This design was run with a modified .lib file in place of the original IHP SG13G2 PDK's. Gate delays, capacitances and power were changed (see the excerpt below), so these are not the results of the original IHP SG13G2. The PDK's .lef, .gds and wire RC files are unchanged.

## src/rtl/split_sat_collector_if.sv

```systemverilog
// Handshake bundle between the split evaluators, the collector and the solver control.
// The candidate-beat stream and the batch-summary stream share one interface.
interface split_sat_collector_if #(
  parameter int NUM_SPLITS = 8,
  parameter int CNT_W      = 16
);
  logic                  in_valid;
  logic                  in_ready;
  logic [NUM_SPLITS-1:0] in_split;
  logic                  in_last;
  logic                  out_valid;
  logic                  out_ready;
  logic [CNT_W-1:0]      out_total;
  logic [CNT_W-1:0]      out_sat;
  logic [NUM_SPLITS-1:0] out_fail_mask;
  logic [CNT_W-1:0]      out_first_sat;
  logic                  out_any_sat;

  modport master (
    output in_valid, in_split, in_last, out_ready,
    input  in_ready, out_valid, out_total, out_sat, out_fail_mask, out_first_sat, out_any_sat
  );

  modport slave (
    input  in_valid, in_split, in_last, out_ready,
    output in_ready, out_valid, out_total, out_sat, out_fail_mask, out_first_sat, out_any_sat
  );
endinterface

```

## src/rtl/split_sat_collector.sv

```systemverilog
// Collects per-candidate split outputs into per-batch statistics and emits one
// registered summary per batch over a valid/ready handshake.
module split_sat_collector #(
  parameter int NUM_SPLITS = 8,
  parameter int CNT_W      = 16
) (
  input  logic                   clk,
  input  logic                   rst_n,
  split_sat_collector_if.slave   bus
);
  localparam logic [0:0] ACCUM = 1'b0;
  localparam logic [0:0] HOLD  = 1'b1;

  logic [0:0]            state_reg, state_next;
  logic                  ready_reg;
  logic                  valid_reg;

  logic [CNT_W-1:0]      total_acc_reg;
  logic [CNT_W-1:0]      sat_acc_reg;
  logic [CNT_W-1:0]      first_acc_reg;
  logic                  first_seen_reg;
  logic [NUM_SPLITS-1:0] mask_acc_reg;

  logic [CNT_W-1:0]      total_reg;
  logic [CNT_W-1:0]      sat_reg;
  logic [CNT_W-1:0]      first_reg;
  logic [NUM_SPLITS-1:0] mask_reg;
  logic                  any_reg;

  logic                  accept;
  logic                  beat_sat;
  logic                  take_first;
  logic [CNT_W-1:0]      total_next;
  logic [CNT_W-1:0]      sat_next;
  logic [CNT_W-1:0]      first_next;
  logic [NUM_SPLITS-1:0] mask_next;

  // Ready is registered so it never depends combinationally on in_valid.
  assign accept     = bus.in_valid && ready_reg;
  assign beat_sat   = &bus.in_split;
  assign take_first = beat_sat && !first_seen_reg;

  // Accumulator values including the current beat's contribution.
  always_comb begin
    total_next = (&total_acc_reg) ? total_acc_reg : total_acc_reg + CNT_W'(1);
    sat_next   = (beat_sat && !(&sat_acc_reg)) ? sat_acc_reg + CNT_W'(1) : sat_acc_reg;
    first_next = take_first ? total_acc_reg : first_acc_reg;
    mask_next  = mask_acc_reg | ~bus.in_split;
  end

  always_comb begin
    state_next = state_reg;
    case (state_reg)
      ACCUM:   if (accept && bus.in_last) state_next = HOLD;
      HOLD:    if (valid_reg && bus.out_ready) state_next = ACCUM;
      default: state_next = ACCUM;
    endcase
  end

  always_ff @(posedge clk or negedge rst_n) begin
    if (!rst_n) begin
      state_reg      <= ACCUM;
      ready_reg      <= 1'b0;
      valid_reg      <= 1'b0;
      total_acc_reg  <= '0;
      sat_acc_reg    <= '0;
      first_acc_reg  <= '0;
      first_seen_reg <= 1'b0;
      mask_acc_reg   <= '0;
      total_reg      <= '0;
      sat_reg        <= '0;
      first_reg      <= '0;
      mask_reg       <= '0;
      any_reg        <= 1'b0;
    end else begin
      state_reg <= state_next;
      ready_reg <= (state_next == ACCUM);
      valid_reg <= (state_next == HOLD);
      if (accept) begin
        if (bus.in_last) begin
          // Close the batch: publish final values and start the next batch clean.
          total_reg      <= total_next;
          sat_reg        <= sat_next;
          first_reg      <= first_next;
          mask_reg       <= mask_next;
          any_reg        <= (sat_next != '0);
          total_acc_reg  <= '0;
          sat_acc_reg    <= '0;
          first_acc_reg  <= '0;
          first_seen_reg <= 1'b0;
          mask_acc_reg   <= '0;
        end else begin
          total_acc_reg  <= total_next;
          sat_acc_reg    <= sat_next;
          first_acc_reg  <= first_next;
          first_seen_reg <= first_seen_reg | beat_sat;
          mask_acc_reg   <= mask_next;
        end
      end
    end
  end

  assign bus.in_ready      = ready_reg;
  assign bus.out_valid     = valid_reg;
  assign bus.out_total     = total_reg;
  assign bus.out_sat       = sat_reg;
  assign bus.out_first_sat = first_reg;
  assign bus.out_fail_mask = mask_reg;
  assign bus.out_any_sat   = any_reg;
endmodule

```

## src/flat_wrapper.sv

```systemverilog
// flat-port wrapper written by rule: the top's interface ports become plain ports
module split_sat_collector_flat 
#(
  parameter int NUM_SPLITS = 8,
  parameter int CNT_W      = 16
)
  (clk, rst_n, bus_in_valid, bus_in_split, bus_in_last, bus_out_ready, bus_in_ready, bus_out_valid, bus_out_total, bus_out_sat, bus_out_fail_mask, bus_out_first_sat, bus_out_any_sat);
  split_sat_collector_if #(.NUM_SPLITS(NUM_SPLITS), .CNT_W(CNT_W)) bus_i ();
  input  logic clk;
  input  logic rst_n;
  input wire logic [$bits(bus_i.in_valid)-1:0] bus_in_valid;
  input wire logic [$bits(bus_i.in_split)-1:0] bus_in_split;
  input wire logic [$bits(bus_i.in_last)-1:0] bus_in_last;
  input wire logic [$bits(bus_i.out_ready)-1:0] bus_out_ready;
  output wire logic [$bits(bus_i.in_ready)-1:0] bus_in_ready;
  output wire logic [$bits(bus_i.out_valid)-1:0] bus_out_valid;
  output wire logic [$bits(bus_i.out_total)-1:0] bus_out_total;
  output wire logic [$bits(bus_i.out_sat)-1:0] bus_out_sat;
  output wire logic [$bits(bus_i.out_fail_mask)-1:0] bus_out_fail_mask;
  output wire logic [$bits(bus_i.out_first_sat)-1:0] bus_out_first_sat;
  output wire logic [$bits(bus_i.out_any_sat)-1:0] bus_out_any_sat;
  assign bus_i.in_valid = bus_in_valid;
  assign bus_i.in_split = bus_in_split;
  assign bus_i.in_last = bus_in_last;
  assign bus_i.out_ready = bus_out_ready;
  assign bus_in_ready = bus_i.in_ready;
  assign bus_out_valid = bus_i.out_valid;
  assign bus_out_total = bus_i.out_total;
  assign bus_out_sat = bus_i.out_sat;
  assign bus_out_fail_mask = bus_i.out_fail_mask;
  assign bus_out_first_sat = bus_i.out_first_sat;
  assign bus_out_any_sat = bus_i.out_any_sat;
  split_sat_collector #(.NUM_SPLITS(NUM_SPLITS), .CNT_W(CNT_W)) u_core (.clk(clk), .rst_n(rst_n), .bus(bus_i));
endmodule
```

## config.mk

```make
export PLATFORM = ihp-sg13g2
export DESIGN_NAME = split_sat_collector_flat
export DESIGN_NICKNAME = d
export VERILOG_FILES = /design/src/rtl/split_sat_collector_if.sv /design/src/rtl/split_sat_collector.sv /design/src/flat_wrapper.sv
export SDC_FILE = /design/constraint.sdc
export NUM_CORES = 1
export LEC_CHECK = 0
export BUFFER_PORTS_ARGS = -buffer_cell sg13g2_buf_1
export CAP_MARGIN = 20
export CORE_MARGIN = 35
export CORE_UTILIZATION = 52
export DETAILED_ROUTE_END_ITERATION = 8
export LIB_FILES = /design/modified/sg13g2_stdcell_typ_1p20V_25C.lib
export MAX_ROUTING_LAYER = Metal4
export PLACE_DENSITY = 0.75
export SYNTH_ARGS = -nofsm -noshare
export SYNTH_HDL_FRONTEND = slang
export SYNTH_SLANG_ARGS = --single-unit
```

## constraint.sdc

```tcl
create_clock -name clk -period 1 [get_ports clk]
set_input_delay 0.2 -clock clk [delete_from_list [all_inputs] [get_ports clk]]
set_output_delay 0.2 -clock clk [all_outputs]
set_load 0.02 [all_outputs]
```

## ihp-sg13g2_excerpts/config.mk

```make
# Some lines of ihp-sg13g2/config.mk
# The design's config.mk overrides what is set with ?=.
export DONT_USE_CELLS += \
sg13g2_lgcp_1 \
sg13g2_sighold \
sg13g2_slgcp_1 \
sg13g2_dfrbp_2
export IO_PLACER_V ?= Metal2
export IO_PLACER_H ?= Metal3
export MIN_ROUTING_LAYER    ?= Metal2
export MAX_ROUTING_LAYER    ?= Metal5
```

## ihp-sg13g2_excerpts/tech.lef

```lef
# Some lines of ihp-sg13g2/lef/sg13g2_tech.lef
LAYER Metal1
  TYPE ROUTING ;
  DIRECTION HORIZONTAL ;
  PITCH 0.42 ;
  WIDTH 0.16 ;
END Metal1
LAYER Metal2
  TYPE ROUTING ;
  DIRECTION VERTICAL ;
  PITCH 0.48 ;
  WIDTH 0.20 ;
END Metal2
LAYER Metal3
  TYPE ROUTING ;
  DIRECTION HORIZONTAL ;
  PITCH 0.42 ;
  WIDTH 0.20 ;
END Metal3
LAYER Metal4
  TYPE ROUTING ;
  DIRECTION VERTICAL ;
  PITCH 0.48 ;
  WIDTH 0.20 ;
END Metal4
LAYER Metal5
  TYPE ROUTING ;
  DIRECTION HORIZONTAL ;
  PITCH 0.42 ;
  WIDTH 0.20 ;
END Metal5
# Some lines of ihp-sg13g2/lef/sg13g2_stdcell.lef
SITE CoreSite
  CLASS CORE ;
  SIZE 0.48 BY 3.78 ;
END CoreSite
```

## ihp-sg13g2_excerpts/setRC.tcl

```tcl
# Some lines of ihp-sg13g2/setRC.tcl
# Resistance in kohm and capacitance in pF, per um of wire. Final timing uses extracted values instead.
set_layer_rc -layer Metal2 -resistance 2.53519E-03 -capacitance 1.69121E-04
set_layer_rc -layer Metal3 -resistance 1.54329E-03 -capacitance 1.82832E-04
set_layer_rc -layer Metal4 -resistance 6.31424E-04 -capacitance 1.66454E-04
set_layer_rc -layer Metal5 -resistance 6.84051E-04 -capacitance 8.57431E-05
set_wire_rc -signal -resistance 2.07259E-03 -capacitance 1.73072E-04
set_wire_rc -clock -resistance 2.48603E-03 -capacitance 1.44812E-04
```

## ihp-sg13g2_excerpts/modified/cells.lib

```liberty
/* modified .lib: these are not the original PDK's values */
/* An excerpt, not the whole library; the values are the modified ones that the flow read. It holds,
   for a selection of cell families, the type with the most total area after synthesis (run 1). Some
   cells of the worst setup path after synthesis (run 1) are included. Delay tables are given for
   some arcs of that path, cut to the rows and columns near its slews and loads. Of an arc's
   conditions, only those that set its delay on the path are kept. Further tables are examples, with
   their first few index points only. Everything else is left out. */
/* /design/modified/sg13g2_stdcell_typ_1p20V_25C.lib (modified) */
library (sg13g2_stdcell_typ_1p20V_25C) {
  delay_model : table_lookup;
  capacitive_load_unit (1,pf);
  leakage_power_unit : "1pW";
  time_unit : "1ns";
  voltage_unit : "1V";
  nom_voltage : 1.2;
  power_lut_template (POWER_7x7ds1) {
    variable_1 : input_transition_time;
    variable_2 : total_output_net_capacitance;
  }
  lu_table_template (TIMING_DELAY_7x7ds1) {
    variable_1 : input_net_transition;
    variable_2 : total_output_net_capacitance;
  }
  power_lut_template (passive_POWER_7x1ds1) {
    variable_1 : input_transition_time;
  }
  cell (sg13g2_a21o_1) {
    area : 12.7008;
    pin (X) {
      direction : "output";
      function : "((A1*A2)+B1)";
      timing () {
        related_pin : "A2";
        timing_sense : positive_unate;
        timing_type : combinational;
        when : "!B1";
        cell_fall (TIMING_DELAY_7x7ds1) {
          index_1 ("0.0186, 0.0966");
          index_2 ("0.001, 0.0234");
          values ( \
            "0.0784313, 0.128726", \
            "0.102807, 0.153615" \
          );
        }
      }
    }
    pin (A1) {
      direction : "input";
      capacitance : 0.00176643;
    }
    pin (A2) {
      direction : "input";
      capacitance : 0.00182477;
    }
    pin (B1) {
      direction : "input";
      capacitance : 0.00171056;
    }
  }
  cell (sg13g2_a21oi_1) {
    area : 9.072;
    cell_leakage_power : 76.6996;
    pin (Y) {
      direction : "output";
      function : "!((A1*A2)+B1)";
    }
    pin (A1) {
      direction : "input";
      capacitance : 0.00195905;
    }
    pin (A2) {
      direction : "input";
      capacitance : 0.00198217;
    }
    pin (B1) {
      direction : "input";
      capacitance : 0.00187089;
    }
  }
  cell (sg13g2_and2_1) {
    area : 9.072;
    cell_leakage_power : 55.044;
    pin (X) {
      direction : "output";
      function : "(A*B)";
      timing () {
        related_pin : "A";
        timing_sense : positive_unate;
        timing_type : combinational;
        cell_rise (TIMING_DELAY_7x7ds1) {
          index_1 ("0.0186, 0.0966");
          index_2 ("0.001, 0.0234, 0.039");
          values ( \
            "0.0384525, 0.0783476, 0.103695", \
            "0.0571226, 0.0975821, 0.122886" \
          );
        }
      }
    }
    pin (A) {
      direction : "input";
      capacitance : 0.00177979;
    }
    pin (B) {
      direction : "input";
      capacitance : 0.00177528;
    }
  }
  cell (sg13g2_buf_1) {
    area : 7.2576;
    cell_leakage_power : 69.4997;
    pin (X) {
      direction : "output";
      function : "A";
    }
    pin (A) {
      direction : "input";
      capacitance : 0.00176544;
    }
  }
  cell (sg13g2_buf_4) {
    area : 14.5152;
    pin (X) {
      direction : "output";
      function : "A";
      timing () {
        related_pin : "A";
        timing_sense : positive_unate;
        timing_type : combinational;
        cell_fall (TIMING_DELAY_7x7ds1) {
          index_1 ("0.0186, 0.0966, 0.174");
          index_2 ("0.001, 0.0936, 0.156");
          values ( \
            "0.0330956, 0.0671224, 0.0858913", \
            "0.0529179, 0.0874792, 0.106331", \
            "0.0659983, 0.101665, 0.1205" \
          );
        }
      }
    }
    pin (A) {
      direction : "input";
      capacitance : 0.00288768;
    }
  }
  cell (sg13g2_dfrbpq_1) {
    area : 48.9888;
    cell_leakage_power : 245.048;
    pin (Q) {
      direction : "output";
      function : "IQ";
      timing () {
        related_pin : "CLK";
        timing_sense : non_unate;
        timing_type : rising_edge;
        cell_rise (TIMING_DELAY_7x7ds1) {
          index_1 ("0.0186, 0.0966");
          index_2 ("0.001, 0.0234");
          values ( \
            "0.110982, 0.157305", \
            "0.137657, 0.184388" \
          );
        }
      }
    }
    pin (CLK) {
      direction : "input";
      capacitance : 0.00180029;
      internal_power () {
        rise_power (passive_POWER_7x1ds1) {
          index_1 ("0.0186, 0.0966");
          values ( \
            "0.0228669, 0.0220672" \
          );
        }
      }
    }
    pin (D) {
      direction : "input";
      capacitance : 0.000922753;
    }
    pin (RESET_B) {
      direction : "input";
      capacitance : 0.00330633;
    }
    ff (IQ,IQN) {
      clear : "RESET_B'";
      clocked_on : "CLK";
      next_state : "D";
    }
  }
  cell (sg13g2_inv_1) {
    area : 5.4432;
    cell_leakage_power : 38.432;
    pin (Y) {
      direction : "output";
      function : "!(A)";
      timing () {
        related_pin : "A";
        timing_sense : negative_unate;
        timing_type : combinational;
        cell_rise (TIMING_DELAY_7x7ds1) {
          index_1 ("0.0186, 0.0966, 0.174");
          index_2 ("0.001, 0.0234");
          values ( \
            "0.0158348, 0.0653706", \
            "0.0306717, 0.0980818", \
            "0.0380837, 0.123993" \
          );
        }
      }
    }
    pin (A) {
      direction : "input";
      capacitance : 0.00283878;
    }
  }
  cell (sg13g2_mux2_1) {
    area : 18.144;
    cell_leakage_power : 100.999;
    pin (X) {
      direction : "output";
      function : "(!S*A0)+(S*A1)";
      timing () {
        related_pin : "A0";
        timing_sense : positive_unate;
        timing_type : combinational;
        cell_rise (TIMING_DELAY_7x7ds1) {
          index_1 ("0.0186, 0.0966");
          index_2 ("0.001, 0.0234, 0.039");
          values ( \
            "0.0575442, 0.108982, 0.141314", \
            "0.0834113, 0.135091, 0.167494" \
          );
        }
      }
    }
    pin (A0) {
      direction : "input";
      capacitance : 0.00250249;
    }
    pin (A1) {
      direction : "input";
      capacitance : 0.00259615;
    }
    pin (S) {
      direction : "input";
      capacitance : 0.00454528;
    }
  }
  cell (sg13g2_nand2_1) {
    area : 7.2576;
    cell_leakage_power : 34.1232;
    pin (Y) {
      direction : "output";
      function : "!(A*B)";
      internal_power () {
        related_pin : "B";
        rise_power (POWER_7x7ds1) {
          index_1 ("0.0186, 0.0966");
          index_2 ("0.001, 0.0234, 0.039");
          values ( \
            "0.00341431, 0.00367255, 0.00362935", \
            "0.00314729, 0.00343428, 0.00344337" \
          );
        }
      }
    }
    pin (A) {
      direction : "input";
      capacitance : 0.00259734;
    }
    pin (B) {
      direction : "input";
      capacitance : 0.00268031;
    }
  }
  cell (sg13g2_nand4_1) {
    area : 10.8864;
    pin (Y) {
      direction : "output";
      function : "!(A*B*C*D)";
      timing () {
        related_pin : "D";
        timing_sense : negative_unate;
        timing_type : combinational;
        cell_fall (TIMING_DELAY_7x7ds1) {
          index_1 ("0.0186, 0.0966, 0.174");
          index_2 ("0.001, 0.0234");
          values ( \
            "0.0647059, 0.203494", \
            "0.0848593, 0.226188", \
            "0.09867, 0.24448" \
          );
        }
      }
    }
    pin (A) {
      direction : "input";
      capacitance : 0.00258393;
    }
    pin (B) {
      direction : "input";
      capacitance : 0.00270931;
    }
    pin (C) {
      direction : "input";
      capacitance : 0.00272616;
    }
    pin (D) {
      direction : "input";
      capacitance : 0.00269941;
    }
  }
  cell (sg13g2_nor2_1) {
    area : 7.2576;
    cell_leakage_power : 30.6817;
    pin (Y) {
      direction : "output";
      function : "!(A+B)";
      timing () {
        related_pin : "A";
        timing_sense : negative_unate;
        timing_type : combinational;
        cell_rise (TIMING_DELAY_7x7ds1) {
          index_1 ("0.0186, 0.0966, 0.174");
          index_2 ("0.001, 0.0234");
          values ( \
            "0.0377531, 0.155625", \
            "0.0590495, 0.183636", \
            "0.0706212, 0.208076" \
          );
        }
      }
    }
    pin (A) {
      direction : "input";
      capacitance : 0.00288865;
    }
    pin (B) {
      direction : "input";
      capacitance : 0.00277311;
    }
  }
  cell (sg13g2_o21ai_1) {
    area : 9.072;
    cell_leakage_power : 88.648;
    pin (Y) {
      direction : "output";
      function : "!((A1+A2)*B1)";
      timing () {
        related_pin : "A1";
        timing_sense : negative_unate;
        timing_type : combinational;
        cell_rise (TIMING_DELAY_7x7ds1) {
          index_1 ("0.0186, 0.0966, 0.174");
          index_2 ("0.001, 0.0234");
          values ( \
            "0.043447, 0.145358", \
            "0.0619764, 0.166421", \
            "0.0740246, 0.184447" \
          );
        }
      }
      internal_power () {
        related_pin : "B1";
        rise_power (POWER_7x7ds1) {
          index_1 ("0.0186, 0.0966");
          index_2 ("0.001, 0.0234, 0.039");
          values ( \
            "0.00245112, 0.00319442, 0.00318338", \
            "0.00222914, 0.00285281, 0.00290921" \
          );
        }
      }
    }
    pin (A1) {
      direction : "input";
      capacitance : 0.00246123;
    }
    pin (A2) {
      direction : "input";
      capacitance : 0.00243864;
    }
    pin (B1) {
      direction : "input";
      capacitance : 0.00234303;
    }
  }
  cell (sg13g2_or2_1) {
    area : 9.072;
    pin (X) {
      direction : "output";
      function : "(A+B)";
      timing () {
        related_pin : "B";
        timing_sense : positive_unate;
        timing_type : combinational;
        cell_fall (TIMING_DELAY_7x7ds1) {
          index_1 ("0.0186, 0.0966");
          index_2 ("0.001, 0.0234");
          values ( \
            "0.0576309, 0.101033", \
            "0.0790446, 0.123026" \
          );
        }
      }
    }
    pin (A) {
      direction : "input";
      capacitance : 0.00182687;
    }
    pin (B) {
      direction : "input";
      capacitance : 0.00169987;
    }
  }
  cell (sg13g2_or3_1) {
    area : 12.7008;
    cell_leakage_power : 97.5384;
    pin (X) {
      direction : "output";
      function : "(A+B+C)";
    }
    pin (A) {
      direction : "input";
      capacitance : 0.00191973;
    }
    pin (B) {
      direction : "input";
      capacitance : 0.00187045;
    }
    pin (C) {
      direction : "input";
      capacitance : 0.00177828;
    }
  }
  cell (sg13g2_xnor2_1) {
    area : 14.5152;
    cell_leakage_power : 83.7498;
    pin (Y) {
      direction : "output";
      function : "!(A^B)";
      timing () {
        related_pin : "A";
        timing_sense : non_unate;
        timing_type : combinational;
        cell_rise (TIMING_DELAY_7x7ds1) {
          index_1 ("0.0186, 0.0966");
          index_2 ("0.001, 0.0234, 0.039");
          values ( \
            "0.0391652, 0.134219, 0.19897", \
            "0.0589952, 0.15738, 0.222393" \
          );
        }
      }
    }
    pin (A) {
      direction : "input";
      capacitance : 0.00449743;
    }
    pin (B) {
      direction : "input";
      capacitance : 0.00407065;
    }
  }
}
```

The following results are with the modified .lib, not the original.
Cells and area after synthesis (run 1), for the excerpt's cell types.
Cells by type: dfrbpq_1 (number 116, area 5682.7 sq um); o21ai_1 (number 97, area 880.0 sq um); nand2_1 (number 77, area 558.8 sq um); a21oi_1 (number 47, area 426.4 sq um); buf_1 (number 45, area 326.6 sq um); nor2_1 (number 44, area 319.3 sq um); inv_1 (number 45, area 244.9 sq um); and2_1 (number 19, area 172.4 sq um); xnor2_1 (number 9, area 130.6 sq um); nand4_1 (number 8, area 87.1 sq um); a21o_1 (number 6, area 76.2 sq um); buf_4 (number 4, area 58.1 sq um); or3_1 (number 4, area 50.8 sq um); mux2_1 (number 2, area 36.3 sq um); or2_1 (number 4, area 36.3 sq um); types not in the excerpt (19) (number 118, area 1296.5 sq um); all cells (number 645, area 10383.1 sq um).

Worst setup path after synthesis (run 1), arc by arc. OpenSTA, ideal clock, no wires.

Path type: input to register. Input arrival: 0.2000 ns.

Arcs: nand4_1 (pins D->Y, edges rise->fall, input slew 0.0000 ns, load capacitance 0.0106 pF, arc delay 0.1192 ns); or3_1 (pins A->X, edges fall->fall, input slew 0.1172 ns, load capacitance 0.0028 pF, arc delay 0.1145 ns); buf_4 (pins A->X, edges fall->fall, input slew 0.0230 ns, load capacitance 0.0327 pF, arc delay 0.0458 ns); or4_1 (pins C->X, edges fall->fall, input slew 0.0210 ns, load capacitance 0.0020 pF, arc delay 0.1145 ns); buf_2 (pins A->X, edges fall->fall, input slew 0.0261 ns, load capacitance 0.0119 pF, arc delay 0.0420 ns); or2_1 (pins B->X, edges fall->fall, input slew 0.0168 ns, load capacitance 0.0085 pF, arc delay 0.0717 ns); a21o_1 (pins A2->X, edges fall->fall, input slew 0.0294 ns, load capacitance 0.0018 pF, arc delay 0.0836 ns); a21o_1 (pins A2->X, edges fall->fall, input slew 0.0190 ns, load capacitance 0.0009 pF, arc delay 0.0784 ns).

Arrival: 0.8698 ns. Required time: 0.9172 ns. Path slack: 0.0474 ns.

The following results are with the modified .lib, not the original.
==> flow_metrics.py, run 1 <==
metrics = {
    "global_routing": {
        "grt_pass1_vias": 5215,
        "overflow": 0,
        "grt_max_degree": 17,
        "gr-usage-all-layers_pct": 9.189,
        "grt_pass1_wl_um": 35110,
        "antenna_found_initial": 0,
    },
    "cells_and_area": {
        "syn_to_final_growth_pct": 22.68,
        "drive_above_1_share_pct": 8.059,
        "multi_input_area_um2": 3921,
        "final.fill_count": 921,
        "final-seq-area_um2": 5683,
        "stdcell_count": 819,
        "n_antenna_cell": 0,
        "fin_nets": 822,
    },
    "placement": {
        "io_buffers": 71,
        "hpwlAfterDp_um": 16770,
        "place_inst": 757,
        "gp_congestion": 0.6152,
    },
    "detailed_routing": {
        "dr_wl_metal3_um": 8674,
        "drt-total-wl_um": 22220,
        "drt_pass1_iterations": 5,
        "drt_iter0_markers": 295,
        "drc_errors": 0,
        "ant_nets": 0,
        "routed-wl-metal4_um": 897,
        "post_drt_wl_per_cell_um": 27.13,
        "vias": 5155,
        "metal2Wirelength_um": 12650,
        "vias_per_cell": 6.294,
    },
    "floorplanning": {
        "die_width_um": 211.3,
        "tapCellCount": 0,
        "io_pins": 72,
        "rows": 36,
        "core_area_um2": 19200,
        "die_area_um2": 44650,
        "fp.dieH_um": 211.3,
        "initial_core_util_pct": 54.07,
    },
    "critical_path": {
        "path_max_fanout": 8,
        "endpoint_kind": "flop",
        "slowest_delay_ns": 0.13,
        "crit_slowest_cell": "dfrbpq_1",
        "path_cells": "and4_1 -> nand4_1 -> buf_2 -> nor4_2 -> buf_2 -> buf_1 -> buf_1 -> nor3_1 -> nor3_1",
        "worstSetupPathType": "reg -> reg",
        "arrival_ns": 0.97,
        "required_ns": 1.07,
        "start_kind": "flop",
    },
    "sta": {
        "slew_headroom_pct": 88.06,
        "slew_violations": 0,
        "worst_hold_slack_ns": 0.1710,
        "drv_fanout": 1,
        "rsz0062_at_grt": "false",
        "period_minus_slack_ns": 0.9055,
        "tightest_slew_ns": 0.2994,
        "max_freq_mhz": 1104,
        "finalHoldViolations": 0,
        "clock_skew_ns": 0.006984,
        "fin_crit_sh_pct": 90.55,
        "finalSetupViolCount": 0,
    },
    "logic_synthesis": {
        "ys_types": 34,
        "syn_nets": 658,
        "syn_area_per_cell_um2": 16.10,
        "syn_inst": 645,
        "yosysWarningCount": 1,
        "ys_seq_area_share_pct": 54.73,
        "syn_area_um2": 10380,
        "synth-seq-cells": 116,
    },
    "clock_network": {
        "cts_buffers": 49,
        "clk_pin_slew_ns": 0.01,
        "cts_buffer_depth": 3,
        "h-tree-depth": 5,
        "clock-sinks": 116,
        "ctsHoldBuffers": 0,
        "cts_repair_resize_count": 0,
        "cts_tree": "done",
        "clkLatencyLatePin_ns": 0.16,
        "ctsRootBufferMaster": "buf_8",
        "cts_setup_buffers": 0,
    },
    "run_status": {
        "violations": "fanout limit",
        "outcome": "complete, but fails checks",
    },
    "run": {
        "maxCapViolations": 0,
    },
    "power_and_ir_drop": {
        "clock_power_share_pct": 36.1,
        "power_density_nw_per_um2": 1827,
        "power.share.combinational_pct": 4.0,
        "switching_share_pct": 9.202,
        "leakagePower_nw": 287.8,
        "p_switching_mw": 2.142,
        "internal-power_mw": 21.13,
        "irDropWorstVdd_mv": 17.30,
        "seqPwrFrac_pct": 59.9,
    },
    "hold_path": {
        "hold_path.class": "in -> reg",
    },
}
==> layer usage <==
layer   share of wire [%]  up-vias  global-route usage (%)
Metal4                4.0        0                  0.1826
Metal1                  -     2599                       -
Metal5                  0        -                       -
Metal2                 57     2407                   18.06
Metal3                 39      149                   9.293
==> final cells by class <==
class,instances,area share [%]
Clock buffer,61,12.49
Inverter,45,1.923
Timing Repair Buffer,177,10.20
Multi-Input combinational cell,420,30.78
Sequential cell,116,44.61
==> cells in the final DEF (no fill, tap or decap), drive strengths merged, types with 13 or more instances in the layout <==
cell type / instances
o21ai: 97
nand2: 78
and2: 19
a22oi: 20
nor3: 20
buf: 238
nor2: 45
nor2b: 13
a21oi: 48
dfrbpq: 116
inv: 45
==> cells in the mapped netlist, drive strengths merged <==
cell type,instances,area [um^2]
nor4,7,119.8
nand2,78,569.7
and4,2,29.03
mux2,2,36.29
xnor2,9,130.6
or3,4,50.80
buf,64,535.2
and3,2,25.40
nand4,8,87.09
a21o,6,76.20
inv,45,244.9
nor2,45,330.2
a21oi,48,440.9
xor2,8,116.1
and2,19,172.4
a22oi,20,217.0
nor2b,13,117.9
nand2b,9,81.65
a221oi,3,43.55
dfrbpq,116,5683
or4,2,29.03
or2,4,36.29
nor3,20,196.0
o21ai,97,880.0
nand3b,2,25.40
nand3,12,108.9
==> power by group through the flow <==
| stage | clock network, mW | logic (mW) | registers, mW |
|---|---|---|---|
| after floorplan | 0 | 0.430 | 14.1 |
| final | 8.40 | 0.924 | 13.9 |
| after global placement | 0 | 0.896 | 14.0 |
| after CTS | 8.44 | 0.935 | 13.9 |
| after global routing | 8.69 | 1.03 | 14.0 |
| after detailed placement | 0 | 0.927 | 14.0 |
==> cell families (layout without fill, tap and decap cells) <==
| group | Yosys count | count (layout) | synth area share (%) |
|---|---|---|---|
| buffers and inverters | 109 | 283 | 7.514 |
| flip-flops | 116 | 116 | 54.73 |
| AND/OR/NAND/NOR | 227 | 227 | 19.06 |
| multiplexers | 2 | 2 | 0.3495 |
| XOR/XNOR | 17 | 17 | 2.377 |
| AO/OA/AOI/OAI | 174 | 174 | 15.96 |
==> per-stage QoR <==
step                worst slack [ns]  util [%]  setup TNS, ns  area (um^2)  power (mW)
detailed placement          -0.01272     58.00       -0.02035        11140       14.92
floorplan                    0.04743         -              0        10380       14.51
global route                 0.01348     66.34              0        12740       23.68
global placement             0.04769     58.00              0        11140       14.88
finish                       0.09455     66.34              0        12740       23.27
CTS                          0.08879     66.29              0        12730       23.32
==> critical path, delay by kind of cell (launching register included) <==
kind                   cells  cell delay, ns
buffers and inverters      4            0.28
DFF                        1            0.13
and+or+nand+nor            5            0.42
==> final timing paths <==
kind	from	endpoint	slack, ns	cells after the start
setup reg to reg	u_core.total_acc_reg[0]	u_core.total_acc_reg[7]	0.09	9
min in group asynchronous	rst_n	u_core.bus.out_sat[4]	0.28	2
hold reg to reg	u_core.bus.out_fail_mask[5]	u_core.bus.out_fail_mask[5]	0.18	2
max in group asynchronous	rst_n	u_core.bus.out_total[4]	0.50	4
hold / removal	bus_out_ready	u_core.state_reg	0.17	3
setup / recovery	u_core.total_acc_reg[0]	u_core.total_acc_reg[7]	0.09	9
Note: power is estimated with default switching activity, not from simulation.
==> run 2: changes to the inputs <==
- PLACE_DENSITY: 0.75 -> 0.77
The following results are with the modified .lib, not the original.
==> run 2 against run 1 <==
- the flow still finishes with violations (fanout limit)
- non-clock buffer count shrank 3
- critical path type unchanged
- clock power barely moved
- clock skew shrank 0.0018 ns
==> flow_metrics.py, run 2 (synthesis results as in run 1) <==
metrics = {
    "detailed_routing": {
        "dr_wl_metal3_um": 8645,
        "ant_nets": 0,
        "vias_per_cell": 6.257,
        "post_drt_wl_per_cell_um": 26.70,
        "drc_errors": 0,
        "drt_pass1_iterations": 4,
        "drt_iter0_markers": 441,
        "metal2Wirelength_um": 12190,
        "drt-total-wl_um": 21790,
        "vias": 5106,
        "routed-wl-metal4_um": 952,
    },
    "clock_network": {
        "ctsRootBufferMaster": "buf_8",
        "clk_pin_slew_ns": 0.01,
        "cts_setup_buffers": 0,
        "clkLatencyLatePin_ns": 0.16,
        "cts_repair_resize_count": 0,
        "h-tree-depth": 5,
        "clock-sinks": 116,
        "cts_buffers": 49,
        "cts_tree": "done",
        "ctsHoldBuffers": 0,
        "cts_buffer_depth": 3,
    },
    "critical_path": {
        "path_max_fanout": 6,
        "path_cells": "nand2_1 -> or3_1 -> buf_2 -> nor4_2 -> buf_1 -> nand4_1 -> o21ai_1",
        "startpoint": "u_core.sat_acc_reg[0]",
        "worstSetupPathType": "reg -> reg",
        "rr_startpoint": "u_core.sat_acc_reg[0]",
        "endpoint_kind": "flop",
        "slowest_delay_ns": 0.15,
        "arrival_ns": 0.99,
        "required_ns": 1.07,
        "crit_slowest_cell": "or3_1",
        "start_kind": "flop",
    },
    "run_status": {
        "outcome": "complete, but fails checks",
        "violations": "fanout limit",
    },
    "sta": {
        "finalHoldViolations": 0,
        "slew_headroom_pct": 91.20,
        "finalSetupViolCount": 0,
        "period_minus_slack_ns": 0.9157,
        "drv_fanout": 1,
        "rsz0062_at_grt": "false",
        "max_freq_mhz": 1092,
        "tightest_slew_ns": 0.2208,
        "final.setup.tns_ns": 0,
        "clock_skew_ns": 0.005234,
        "slew_violations": 0,
        "fin_crit_sh_pct": 91.57,
    },
    "power_and_ir_drop": {
        "total_power_mw": 23.26,
        "power_density_nw_per_um2": 1830,
        "leakagePower_nw": 290.1,
        "irDropWorstVdd_mv": 27.79,
    },
    "cells_and_area": {
        "final_cell_area_um2": 12710,
        "final_common_cell": "buf_1",
        "drive_above_1_share_pct": 7.721,
        "syn_to_final_growth_pct": 22.42,
        "n_antenna_cell": 0,
        "fin_nets": 819,
        "most-common-layout-cells": "181 x buf_1, 116 x dfrbpq_1, 97 x o21ai_1",
    },
    "placement": {
        "gp_congestion": 0.6100,
        "io_buffers": 71,
        "dpl-instance-area_um2": 11120,
        "hpwlAfterDp_um": 16300,
    },
    "floorplanning": {
        "tapCellCount": 0,
        "io_pins": 72,
        "core_area_um2": 19200,
        "fp.dieH_um": 211.3,
        "rows": 36,
        "initial_core_util_pct": 54.07,
        "die_width_um": 211.3,
        "die_area_um2": 44650,
    },
    "global_routing": {
        "overflow": 0,
        "antenna_found_initial": 0,
        "grt_pass1_wl_um": 34140,
        "grt_pass1_vias": 5157,
        "gr-usage-all-layers_pct": 8.923,
        "grt_max_degree": 17,
    },
    "run": {
        "maxCapViolations": 0,
    },
    "hold_path": {
        "hp-start": "u_core.bus.out_first_sat[8]",
        "hold_path.class": "reg -> reg",
    },
}
==> run 2: changes by cell type in the layout (fill, tap and decap cells not counted), sizes merged <==
cell | before | now
buf | 238 | 235
==> run 2: per-stage QoR <==
stage | utilization, % | hold slack, ns | setup slack, ns | std cells
final | 66.19 | 0.1839 | 0.08432 | 816
after global routing | 66.19 | 0.1932 | 0.01769 | 816
after CTS | 66.19 | 0.1850 | 0.1008 | 816
after detailed placement | 57.91 | 0.1832 | 0.004406 | 755
after global placement | 57.91 | 0.1805 | 0.05745 | 755
after floorplan | - | 0.1749 | 0.04743 | 645
==> run 2: final timing paths <==
check	to	slack, ns	depth (start not counted)
max in group asynchronous	u_core.bus.out_fail_mask[2]	0.50	4
worst min-delay path	u_core.bus.out_first_sat[8]	0.18	2
min in group asynchronous	u_core.first_acc_reg[2]	0.22	1
worst min register to register	u_core.bus.out_first_sat[8]	0.18	2
worst max register to register	u_core.sat_acc_reg[11]	0.08	7
worst max-delay path	u_core.sat_acc_reg[11]	0.08	7
==> run 2: area by class of cell <==
cell class,count,area [um^2]
Clock buffer,61,1591
Sequential cell,116,5683
Fill cell,918,6492
Multi-Input combinational cell,420,3921
Inverter,45,244.9
Timing Repair Buffer,174,1272
==> run 2: report_power, final <==
group	switching (mW)	internal (mW)
registers	0.0888	13.9
logic	0.542	0.380
clock network	1.50	6.89
total	2.13	21.1
==> run 2: metal layers <==
layer   vias up  part of all wire, %  global-route usage [%]
Metal5        -                    0                       -
Metal4        0                  4.4                  0.4228
Metal3      167                   40                   9.247
Metal2     2350                   56                   17.02
Metal1     2589                    -                       -
==> run 2: worst max-delay path: cells and delay by family, from the launching register on <==
kind                   cells  cell delay, ns
AOI/OAI and AO/OA          1            0.04
buffers and inverters      2            0.14
DFF                        1            0.14
and+or+nand+nor            4            0.50
==> run 3: changes to the inputs <==
- BUFFER_PORTS_ARGS: -buffer_cell sg13g2_buf_1 -> unset
- CELL_PAD_IN_SITES_DETAIL_PLACEMENT: unset -> 1
- CELL_PAD_IN_SITES_GLOBAL_PLACEMENT: unset -> 1
- CORE_UTILIZATION: 52 -> 45
- DONT_BUFFER_PORTS: unset -> 1
- PLACE_DENSITY: 0.77 -> 0.78
The following results are with the modified .lib, not the original.
==> run 3 against run 2 <==
- the flow still finishes with violations (fanout limit)
- clock skew is 0.017 ns higher
- global-route usage is 0.42 points lower
- combinational power is 38% lower
- cell count is 12% lower
- first-iteration DRC count is 55% lower
- largest cell class unchanged
- count of clock-buffer cells in the layout stayed put
- wire length is 2.9% higher
- sequential share of layout area is 2.6 points higher
- core utilization is 12 points lower
- largest power group unchanged
- die area is 10% higher
==> flow_metrics.py, run 3 (synthesis results as in run 1) <==
metrics = {
    "cells_and_area": {
        "postLayoutCoreUtil_pct": 53.76,
        "final-seq-area_um2": 5683,
        "most-common-layout-cells": "116 x dfrbpq_1, 97 x o21ai_1, 84 x buf_1",
        "fin_nets": 723,
        "multi_input_area_um2": 3925,
        "stdcell_count": 720,
        "final_common_cell": "dfrbpq_1",
        "drive_above_1_share_pct": 9.028,
        "syn_to_final_growth_pct": 15.76,
        "final_cell_area_um2": 12020,
        "final.fill_count": 1456,
        "n_antenna_cell": 0,
    },
    "run": {
        "maxCapViolations": 0,
    },
    "sta": {
        "slew_headroom_pct": 92.36,
        "max_freq_mhz": 1123,
        "fin_crit_sh_pct": 89.06,
        "finalSetupViolCount": 0,
        "period_minus_slack_ns": 0.8906,
        "finalHoldViolations": 0,
        "slew_violations": 0,
        "tightest_slew_ns": 0.1916,
        "final.setup.tns_ns": 0,
        "clock_skew_ns": 0.02261,
        "rsz0062_at_grt": "false",
        "drv_fanout": 1,
    },
    "clock_network": {
        "cts_tree": "done",
        "ctsHoldBuffers": 0,
        "h-tree-depth": 5,
        "cts_buffers": 49,
        "ctsRootBufferMaster": "buf_8",
        "clock-sinks": 116,
        "cts_buffer_depth": 3,
        "clkLatencyLatePin_ns": 0.17,
        "clk_pin_slew_ns": 0.01,
    },
    "global_routing": {
        "antenna_found_initial": 0,
        "grt_pass1_vias": 4945,
        "gr-usage-all-layers_pct": 8.503,
        "grt_pass1_wl_um": 34750,
        "grt_max_degree": 117,
        "overflow": 0,
    },
    "floorplanning": {
        "rows": 39,
        "die_area_um2": 49240,
        "core_area_um2": 22360,
        "tapCellCount": 0,
        "io_pins": 72,
        "die_width_um": 221.9,
        "fp.dieH_um": 221.9,
        "initial_core_util_pct": 46.44,
    },
    "critical_path": {
        "startpoint": "u_core.total_acc_reg[0]",
        "arrival_ns": 0.96,
        "r2r_cells": 8,
        "cpMostUsedCell": "buf_2",
        "required_ns": 1.07,
        "path_cells": "and4_1 -> nand4_1 -> buf_2 -> nor4_2 -> buf_2 -> nand2b_1 -> nor2_1 -> nor3_1",
        "crit_slowest_cell": "dfrbpq_1",
        "start_kind": "flop",
        "path_max_fanout": 8,
        "rrSetupSlack_ns": 0.11,
        "rr_endpoint": "u_core.total_acc_reg[5]",
        "rr_startpoint": "u_core.total_acc_reg[0]",
        "endpoint_kind": "flop",
        "crit_path_end": "u_core.total_acc_reg[5]",
        "slowest_delay_ns": 0.13,
        "worstSetupPathType": "reg -> reg",
    },
    "power_and_ir_drop": {
        "total_power_mw": 23.03,
        "leakagePower_nw": 385.4,
        "power_density_nw_per_um2": 1916,
        "irDropWorstVdd_mv": 21.13,
    },
    "detailed_routing": {
        "vias": 4719,
        "routed-wl-metal4_um": 369,
        "dr_wl_metal3_um": 9032,
        "metal2Wirelength_um": 13030,
        "drc_errors": 0,
        "post_drt_wl_per_cell_um": 31.15,
        "drt_iter0_markers": 200,
        "drt-total-wl_um": 22430,
        "ant_nets": 0,
        "drt_pass1_iterations": 4,
        "vias_per_cell": 6.554,
    },
    "placement": {
        "place_inst": 658,
        "io_buffers": 0,
        "dpl-instance-area_um2": 10410,
        "hpwlAfterDp_um": 16250,
        "gp_congestion": 0.6193,
    },
    "run_status": {
        "violations": "fanout limit",
        "outcome": "complete, but fails checks",
    },
    "hold_path": {
        "hold_path.class": "in -> reg",
    },
}
==> run 3: changes by cell type in the layout (fill, tap and decap cells not counted) <==
| cell | delta |
|---|---|
| nor2_1 | -1 |
| buf_1 | -97 |
| buf_2 | +1 |
| nor2_2 | +1 |
==> run 3: final cells by class <==
class | count | area share (%)
Multi-Input combinational cell | 420 | 32.65
Timing Repair Buffer | 78 | 4.800
Inverter | 45 | 2.038
Clock buffer | 61 | 13.24
Sequential cell | 116 | 47.28
==> run 3: worst max-delay path, delay by kind of cell (launching register included) <==
family / cells / cell delay, ns
DFF: 1 / 0.13
and+or+nand+nor: 6 / 0.52
buffers and inverters: 2 / 0.14
==> run 3: what timing repair did <==
action | CTS | global route
gates resized for setup | 0 | 2
hold endpoints to repair | 0 | 0
setup buffers | 0 | 1
setup endpoints to repair | 0 | 8
==> run 3: stage by stage <==
stage / setup WS, ns / hold slack [ns]
floorplan: 0.04743 / 0.1749
global placement: 0.02730 / 0.1832
detailed placement: 0.006429 / 0.1978
CTS: 0.08672 / 0.09807
global route: 0.007929 / 0.04680
finish: 0.1094 / 0.09591
==> run 3: worst min-delay path by stage <==
stage / endpoint / cells after the start / start
finish: u_core.total_acc_reg[10] / 1 / bus_in_last
global route: u_core.total_acc_reg[10] / 1 / bus_in_last
CTS: u_core.total_acc_reg[10] / 1 / bus_in_last
detailed placement: u_core.first_acc_reg[15] / 2 / u_core.first_acc_reg[15]
global placement: u_core.first_acc_reg[15] / 2 / u_core.first_acc_reg[15]
floorplan: u_core.first_acc_reg[15] / 2 / u_core.first_acc_reg[15]
==> run 3: report_power, final <==
| part | switching, mW | internal, mW | total (mW) |
|---|---|---|---|
| Sequential | 0.239 | 13.9 | 14.1 |
| Clock | 1.47 | 6.88 | 8.36 |
| Combinational | 0.297 | 0.274 | 0.571 |
==> run 3: per-layer routing <==
| layer | GRT usage (%) | share of wire [%] | vias to the layer above |
|---|---|---|---|
| Metal1 | - | - | 2399 |
| Metal2 | 16.49 | 58 | 2249 |
| Metal3 | 8.913 | 40 | 71 |
| Metal4 | 0 | 1.6 | 0 |
| Metal5 | - | 0 | - |
